[config.mk]
export PLATFORM = asap7
export DESIGN_NAME = sdram_cmd_scheduler_flat
export DESIGN_NICKNAME = d
export VERILOG_FILES = /design/src/rtl/sdram_cmd_scheduler_if.sv /design/src/rtl/sdram_cmd_scheduler.sv /design/src/flat_wrapper.sv
export SDC_FILE = /design/constraint.sdc
export NUM_CORES = 1
export LEC_CHECK = 0
export BUFFER_PORTS_ARGS = -buffer_cell BUFx2_ASAP7_75t_R
export CORE_ASPECT_RATIO = 1.4
export CORE_MARGIN = 0.75
export CORE_UTILIZATION = 35
export CORNER = WC
export DETAILED_ROUTE_END_ITERATION = 12
export PLACE_DENSITY = 0.59
export SETUP_SLACK_MARGIN = 50.0
export SYNTH_ARGS = -nofsm -noshare
export SYNTH_HDL_FRONTEND = slang
export SYNTH_SLANG_ARGS = --single-unit
[constraint.sdc]
# times in ps, capacitances in fF
create_clock -name clk -period 551 [get_ports clk]
set_clock_uncertainty 15 [all_clocks]
set_input_delay 110.2 -clock clk [delete_from_list [all_inputs] [get_ports clk]]
set_output_delay 110.2 -clock clk [all_outputs]
set_load 2 [all_outputs]
[src/rtl/sdram_cmd_scheduler_if.sv]
// SDRAM controller command/data bus seen by the command scheduler.
// master: the scheduler issuing commands; slave: the SDRAM controller.
interface sdram_cmd_scheduler_if;
    logic [1:0]  sys_cmd;            // 00 nop, 01 wr 256B, 10 rd 32B, 11 rd 256B
    logic [17:0] sys_addr;           // word address for sys_cmd
    logic [1:0]  sys_cmd_ack;        // code being accepted, 00 when none
    logic        sys_rd_data_valid;  // one read word on sys_dout
    logic        sys_wr_data_valid;  // one write word consumed
    logic [15:0] sys_dout;           // read data

    modport master (
        output sys_cmd, sys_addr,
        input  sys_cmd_ack, sys_rd_data_valid, sys_wr_data_valid, sys_dout
    );

    modport slave (
        input  sys_cmd, sys_addr,
        output sys_cmd_ack, sys_rd_data_valid, sys_wr_data_valid, sys_dout
    );
endinterface

[src/rtl/sdram_cmd_scheduler.sv]
// Arbitrates video-FIFO refills and cache write-back/fill traffic onto a
// single SDRAM command port. One transaction in flight at a time:
// IDLE (arbitrate) -> ISSUE (hold command until acked) -> XFER (count words).
module sdram_cmd_scheduler #(
    parameter logic [14:0] VID_BASE    = 15'h6FF8,
    parameter int          VID_LAST    = 3071,
    parameter int          MAX_VID_RUN = 4
) (
    input  logic                         clk,
    input  logic                         rst,          // async, active-low
    input  logic                         vid_low,
    input  logic                         cache_wr_req,
    input  logic                         cache_rd_req,
    input  logic [11:0]                  cache_waddr,
    input  logic [11:0]                  cache_raddr,
    sdram_cmd_scheduler_if.master        sdram,
    output logic                         cache_fill_we,
    output logic                         cache_wb_re,
    output logic                         vid_we,
    output logic [31:0]                  vid_data,
    output logic                         busy
);

    localparam logic [1:0] CMD_NOP = 2'b00;
    localparam logic [1:0] CMD_WR  = 2'b01;
    localparam logic [1:0] CMD_VRD = 2'b10;
    localparam logic [1:0] CMD_CRD = 2'b11;
    localparam int         RUN_W   = $clog2(MAX_VID_RUN + 1);

    typedef enum logic [1:0] {IDLE, ISSUE, XFER} state_t;

    state_t            state, state_nxt;
    logic [1:0]        cmd_q;      // code in flight; doubles as the data route
    logic [11:0]       vidadr;     // next video line to fetch
    logic [RUN_W-1:0]  vid_run;    // back-to-back video grants
    logic [6:0]        word_cnt;
    logic              phase;      // 1 = next video word completes a pair
    logic [15:0]       half_q;     // first half of the current video pair

    logic              cache_first, grant_any, ack_ok, strobe, last_word, done;
    logic [1:0]        grant_code;
    logic [17:0]       grant_addr;
    logic [14:0]       vid_line;

    // Video lines are stored bottom-up in the framebuffer, hence the inverted
    // upper index bits; the sum wraps within the 15-bit 32-byte-unit space.
    assign vid_line    = VID_BASE + {3'b000, ~vidadr[11:2], vidadr[1:0]};

    // A starved cache request beats video once the video run has saturated.
    assign cache_first = (cache_wr_req | cache_rd_req) && (vid_run == RUN_W'(MAX_VID_RUN));

    // Pick the winning request and its command/address while idle.
    always_comb begin
        grant_code = CMD_NOP;
        grant_addr = '0;
        if (vid_low && !cache_first) begin
            grant_code = CMD_VRD;
            grant_addr = {vid_line, 3'b000};
        end else if (cache_wr_req) begin
            grant_code = CMD_WR;
            grant_addr = {cache_waddr, 6'b0};
        end else if (cache_rd_req) begin
            grant_code = CMD_CRD;
            grant_addr = {cache_raddr, 6'b0};
        end
    end

    assign grant_any = (state == IDLE) && (grant_code != CMD_NOP);
    // Only the ack matching the issued code counts; others are ignored.
    assign ack_ok    = (state == ISSUE) && (sdram.sys_cmd_ack == cmd_q);
    // Only strobes of the kind the transaction expects advance the count.
    assign strobe    = (state == XFER) &&
                       ((cmd_q == CMD_WR) ? sdram.sys_wr_data_valid : sdram.sys_rd_data_valid);
    assign last_word = (word_cnt == ((cmd_q == CMD_VRD) ? 7'd15 : 7'd127));
    assign done      = strobe && last_word;

    // State register.
    always_ff @(posedge clk or negedge rst) begin
        if (!rst) state <= IDLE;
        else      state <= state_nxt;
    end

    // Next-state logic.
    always_comb begin
        state_nxt = state;
        case (state)
            IDLE:    if (grant_any) state_nxt = ISSUE;
            ISSUE:   if (ack_ok)    state_nxt = XFER;
            XFER:    if (done)      state_nxt = IDLE;
            default:                state_nxt = IDLE;
        endcase
    end

    // Command, address and transfer bookkeeping registers.
    always_ff @(posedge clk or negedge rst) begin
        if (!rst) begin
            sdram.sys_cmd  <= CMD_NOP;
            sdram.sys_addr <= '0;
            cmd_q          <= CMD_NOP;
            vidadr         <= '0;
            vid_run        <= '0;
            word_cnt       <= '0;
            phase          <= 1'b0;
            half_q         <= '0;
        end else begin
            if (grant_any) begin
                sdram.sys_cmd  <= grant_code;
                sdram.sys_addr <= grant_addr;
                cmd_q          <= grant_code;
                word_cnt       <= '0;
                phase          <= 1'b0;
                if (grant_code == CMD_VRD) begin
                    if (vid_run != RUN_W'(MAX_VID_RUN)) vid_run <= vid_run + 1'b1;
                end else begin
                    vid_run <= '0;
                end
            end
            if (ack_ok) begin
                sdram.sys_cmd <= CMD_NOP;
                if (cmd_q == CMD_VRD)
                    vidadr <= (vidadr == 12'(VID_LAST)) ? 12'd0 : vidadr + 12'd1;
            end
            if (strobe) begin
                word_cnt <= word_cnt + 7'd1;
                if (cmd_q == CMD_VRD) begin
                    phase <= ~phase;
                    if (!phase) half_q <= sdram.sys_dout;
                end
            end
        end
    end

    // Outputs: data-path enables follow the strobes combinationally in XFER.
    always_comb begin
        busy          = (state != IDLE);
        cache_fill_we = (state == XFER) && (cmd_q == CMD_CRD) && sdram.sys_rd_data_valid;
        cache_wb_re   = (state == XFER) && (cmd_q == CMD_WR)  && sdram.sys_wr_data_valid;
        vid_we        = (state == XFER) && (cmd_q == CMD_VRD) && sdram.sys_rd_data_valid && phase;
        vid_data      = {sdram.sys_dout, half_q};
    end

endmodule
[src/flat_wrapper.sv]
// flat-port wrapper written by rule: the top's interface ports become plain ports
module sdram_cmd_scheduler_flat 
#(
    parameter logic [14:0] VID_BASE    = 15'h6FF8,
    parameter int          VID_LAST    = 3071,
    parameter int          MAX_VID_RUN = 4
)
  (clk, rst, vid_low, cache_wr_req, cache_rd_req, cache_waddr, cache_raddr, cache_fill_we, cache_wb_re, vid_we, vid_data, busy, sdram_sys_cmd, sdram_sys_addr, sdram_sys_cmd_ack, sdram_sys_rd_data_valid, sdram_sys_wr_data_valid, sdram_sys_dout);
  sdram_cmd_scheduler_if sdram_i ();
  input  logic clk;
  input  logic rst;
  input  logic vid_low;
  input  logic cache_wr_req;
  input  logic cache_rd_req;
  input  logic [11:0] cache_waddr;
  input  logic [11:0] cache_raddr;
  output logic cache_fill_we;
  output logic cache_wb_re;
  output logic vid_we;
  output logic [31:0] vid_data;
  output logic busy;
  output wire logic [$bits(sdram_i.sys_cmd)-1:0] sdram_sys_cmd;
  output wire logic [$bits(sdram_i.sys_addr)-1:0] sdram_sys_addr;
  input wire logic [$bits(sdram_i.sys_cmd_ack)-1:0] sdram_sys_cmd_ack;
  input wire logic [$bits(sdram_i.sys_rd_data_valid)-1:0] sdram_sys_rd_data_valid;
  input wire logic [$bits(sdram_i.sys_wr_data_valid)-1:0] sdram_sys_wr_data_valid;
  input wire logic [$bits(sdram_i.sys_dout)-1:0] sdram_sys_dout;
  assign sdram_sys_cmd = sdram_i.sys_cmd;
  assign sdram_sys_addr = sdram_i.sys_addr;
  assign sdram_i.sys_cmd_ack = sdram_sys_cmd_ack;
  assign sdram_i.sys_rd_data_valid = sdram_sys_rd_data_valid;
  assign sdram_i.sys_wr_data_valid = sdram_sys_wr_data_valid;
  assign sdram_i.sys_dout = sdram_sys_dout;
  sdram_cmd_scheduler #(.VID_BASE(VID_BASE), .VID_LAST(VID_LAST), .MAX_VID_RUN(MAX_VID_RUN)) u_core (.clk(clk), .rst(rst), .vid_low(vid_low), .cache_wr_req(cache_wr_req), .cache_rd_req(cache_rd_req), .cache_waddr(cache_waddr), .cache_raddr(cache_raddr), .sdram(sdram_i), .cache_fill_we(cache_fill_we), .cache_wb_re(cache_wb_re), .vid_we(vid_we), .vid_data(vid_data), .busy(busy));
endmodule
==> Word level (Yosys, flattened, before mapping) <==
Index checks and enable logic that the tools add are counted.
W data, S select, Z words.
{ "op_classes": {"add_sub_neg": 4, "eq_ne": 15, "mux": 22, "bitwise": 3, "reduce_logical": 23} }
{ "op_table": {"columns": ["cell", "count"], "rows": [
  ["$mux W18", 3],
  ["$mux W7", 3],
  ["$mux W2", 8],
  ["$add A14 B13 Y15 const A", 1],
  ["$logic_and A1 B1 Y1", 13],
  ["$add A12 B1 Y12 const B", 1],
  ["$eq A12 B12 Y1 const B", 1],
  ["$mux W12", 1],
  ["$not A10 Y10", 1],
  ["$eq A2 B2 Y1 const B", 4],
  ["$reduce_bool A2 Y1", 4],
  ["$add A7 B1 Y7 const B", 1],
  ["$eq A7 B7 Y1", 1],
  ["$mux W3", 2],
  ["$ne A2 B1 Y1 const B", 3],
  ["$pmux W2 S3", 1],
  ["$reduce_and A3 Y1", 2],
  ["$eq A2 B1 Y1 const B", 2],
  ["$mux W1", 4],
  ["$reduce_and A2 Y1", 2],
  ["$add A3 B1 Y3 const B", 1],
  ["$eq A3 B3 Y1 const B", 1],
  ["$ne A3 B3 Y1 const B", 1],
  ["$eq A2 B2 Y1", 1],
  ["other kinds (5)", 5]
]} }
{ "word_totals": {"reg_bits": 63, "inputBits": 49, "output_inout_bits": 56, "word_cells": 76} }

==> Logic depth before layout (Yosys ltp) <==
{ "logic_depth": {"word_depth": 10, "mapped_depth": 8, "mapped_depth_nobuf": 5} }

==> Worst setup path after synthesis <==
Ideal clock, no wire load.
{ "synth_timing": {"kind": "register to register", "startpoint": "register u_core.vidadr[4]", "endpoint": "register u_core.sdram.sys_addr[15] (netlist name)", "setup_time_ps": 10.6, "arrival_ps": 479.2, "required_ps": 525.4, "slack_ps": 46.2, "stages_incl_launch_ff": 8, "path_buffers": 2, "synth_period_minus_slack_ps": 504.8, "cell_sequence": "DFFASRHQNx1 OR5x2 OR3x1 BUFx6f OR2x2 OR4x1 OA211x2 BUFx6f"} }
{ "synth_via": {"elab_chain_len": 3} }
{ "synth_lines": {"columns": ["item", "line", "text"], "rows": [
  ["from (decl)", "sdram_cmd_scheduler.sv:34", "logic [11:0] vidadr;"],
  ["from (signal assigned)", "sdram_cmd_scheduler.sv:121", "vidadr <= (vidadr == 12'(VID_LAST)) ? 12'd0 : vidadr + 12'd1;"],
  ["$not A10 Y10", "sdram_cmd_scheduler.sv:47", "assign vid_line = VID_BASE + {3'b000, ~vidadr[11:2], vidadr[1:0]};"],
  ["$add A14 B13 Y15", "sdram_cmd_scheduler.sv:47", null],
  ["$mux W18", "sdram_cmd_scheduler.sv:56", "if (vid_low && !cache_first) begin"]
]} }
No other way between the ends.
A chain may end at the register's enable or synchronous reset.

==> Worst setup path after layout <==
{ "layout_timing": {"startpoint": "register u_core.vidadr[5]", "endpoint": "register u_core.sdram.sys_addr[15] (netlist name)"} }
{ "layout_via": {"elab_chain_len": 3} }
{ "layout_lines": {"columns": ["item", "line"], "rows": [
  ["$not A10 Y10", "sdram_cmd_scheduler.sv:47"],
  ["$add A14 B13 Y15", "sdram_cmd_scheduler.sv:47"],
  ["$mux W18", "sdram_cmd_scheduler.sv:56"]
]} }
No other way between the ends.

==> impl_results.md <==
* Fmax at 2.04 GHz
* Lkg Pwr at 577 nW
* Global-route wire length before repair at 1690 um
* TritonCTS clock tree: built
* Antenna viol nets, final at 0
* Compound-Gate Fraction of Synth Area at 0.200
* Hold-fix buffers, CTS at 0
* Worst-skew pair later-pin latency at 87 ps
* Simple logic cell fraction of the synthesized area at 0.179
* Routed len/inst at 1.74 um
* Sequential share of the synthesized area at 0.458
* Hold Fails Final Rpt at 0
* Critical Path Source Type: flip-flop
* Mapped cell area at 49.7 um2
* Number of I/O port buffers at 101
* Ant diodes at 0
* Worst-Margin Slew at 235 ps
* Worst reg2reg setup slack at 60 ps
* Worst slew margin at 0.265
* Synth top area share at 0.458
* Mapped Cells at 357
* CP Class: flip-flop to flip-flop
* Peak VDD IR at 2060 uV
* Core ar. at 138 um2
* Largest net degree at the start of global routing at 51
* GRT Util Overall at 0.0719
* FFs w/ async S/R, synth at 1.00
* Post-synthesis adder-cell area fraction at 0
* Via count at 3,652
* Yosys warns at 1
* CP Capture Type: flip-flop
* Clock Sinks at 60
* Worst Path Arrival at 556 ps
* Area leader, netlist: DFFASRHQNx1
* Footprint of the multi-input gates at 20.9 um2
* Clock buffer count from CTS at 9
* Final slew viol count at 0
* Top cells by area, synth: DFFASRHQNx1, BUFx2, AO21x1, INVx1, AND3x1
* Num rows at 51
* Routability congestion estimate from global placement at 0.513
* Post-Route WL at 1060 um
* RSZ-0062 raised after global routing: no
* Synth cell types at 35
* Setup violators final at 0
* Tmin final at 491 ps
* Main synth FF type: DFFASRHQNx1
* DRC at 0
* Final Cycle Share at 0.890
* Number of global-route vias before repair at 3,539
* 1st-iter DRT viols at 98
* Root buffer cell: BUFx4
* Critical Path RT at 616 ps
* Drt via density at 5.99
* Largest family of logic cells by synthesized area: compound AO/OA/AOI/OAI gates
* Worst-path fanout max at 7
* I/O pin count at 105
* Max Cap Viol at 0
* Die X at 11.6 um
* Fill cell count at 769
* Storage element area at 22.7 um2
* Mean Syn Cell Area at 0.139 um2
* Dpl hpwl at 804 um
* Initial Util at 0.359
* Reg clk slew, reported paths at 29 ps
* GRT overflow at 0
* Pwr Density at 7870 mW/mm2
* Post-synth top cells: DFFASRHQNx1, INVx1, BUFx2
* Die Ht at 15.6 um
* Drt pass-1 iters at 3
* Worst hold margin at 42.8 ps
* Post-layout util at 0.451
* Clk buf depth at 2
* Yosys reg bits at 60
* Cell with the most instances after synthesis: DFFASRHQNx1
* XOR/XNOR Fraction of Synth Area at 0.0387
* Share of layout cells above drive strength 1 at 0.380
* Final nets at 552
* Status: complete, no violations
* Die area at 180 um2
* Hold WC Path Type: input pin to asynchronous set/reset pin
* Setup TNS at 0 ps
* Layout area overhead at 25.5%
* Max H-tree Level at 3
==> cell type report <==
| class | instances | area share |
|---|---|---|
| Tie cell | 63 | 0.0442 |
| Timing Repair Buffer | 118 | 0.138 |
| Multi-Input combinational cell | 196 | 0.336 |
| Sequential cell | 60 | 0.365 |
| Clock buffer | 16 | 0.0299 |
| Inverter | 55 | 0.0391 |
| Tap cell | 102 | 0.0477 |
==> worst max-delay path, stage by stage, from the launching register on <==
cell         delay [ps]
DFFASRHQNx1         116
OR5x2               107
OR3x1                83
OR2x2                55
OR4x1                50
OA211x2              57
==> state kept, by name, indices dropped and copies added, names as in the netlist <==
signal                 flops
u_core.state               2
u_core.phase               1
u_core.cmd_q               2
u_core.sdram.sys_addr     15
u_core.half_q             16
u_core.vid_run             3
u_core.sdram.sys_cmd       2
u_core.vidadr             12
u_core.word_cnt            7
==> layout by cell type, fill, tap and decap left out, drive strengths merged <==
cell type  count
AND3          20
AND5           3
AO22           7
AO21          30
OR3           18
AOI21          7
OA21           6
XOR2           5
NOR2          13
NAND2         10
TIEHI         60
OAI21         11
OR4            7
DFFASRHQN     60
XNOR2          7
AND2          12
AO222          3
BUF          134
AOI211         3
OA31           1
TIELO          3
AO221          3
OA211         12
INV           55
AO32           5
OR5            2
AND4           5
OR2            6
==> path summary, 6_finish.rpt <==
| check | startpoint | end | depth (start not counted) |
|---|---|---|---|
| worst max-delay path | u_core.vidadr[5] | u_core.sdram.sys_addr[15] | 5 |
| worst min-delay path | rst | u_core.half_q[11] | 1 |
| worst max register to register | u_core.vidadr[5] | u_core.sdram.sys_addr[15] | 5 |
| worst min register to register | u_core.sdram.sys_cmd[1] | u_core.sdram.sys_cmd[1] | 1 |
| max in group asynchronous | rst | u_core.half_q[6] | 2 |
| min in group clk | sdram_sys_dout[14] | u_core.half_q[14] | 3 |
==> cell families after synthesis <==
family | Yosys count
buffers and inverters | 99
AO/OA/AOI/OAI | 88
XOR/XNOR | 12
other | 2
flip-flops | 60
AND/OR/NAND/NOR | 96
==> per-stage QoR <==
step	instance area [um2]	setup slack (ps)	cells	total power, mW
final	62.3	60.5	610	0.491
after global routing	62.3	56.6	610	0.511
after CTS	62.1	50.7	607	0.492
after detailed placement	59.9	65.7	589	0.409
after global placement	59.9	68.7	589	0.407
after floorplan	52.3	51.4	418	0.366
==> timing repair <==
action	CTS	global route
pin swaps	0	1
resized for setup	2	1
setup endpoints to repair	1	1
setup buffers	2	3
==> metal layers <==
metal | track usage | part of all wire | routed length [um] | up-vias
M5 | 0.0219 | 0.029 | 31 | 0
M6 | 0 | 0 | 0 | 0
M2 | 0.157 | 0.38 | 403 | 1995
M7 | 0 | 0 | 0 | -
M4 | 0.0218 | 0.082 | 87 | 42
M3 | 0.150 | 0.51 | 537 | 200
M1 | - | - | - | 1415
==> where the power goes <==
part           switching (mW)  internal, mW  total (mW)
combinational           0.119         0.109       0.228
clock                  0.0337        0.0471      0.0808
sequential             0.0264         0.155       0.182
No activity file was read; power rests on OpenSTA's default activity.
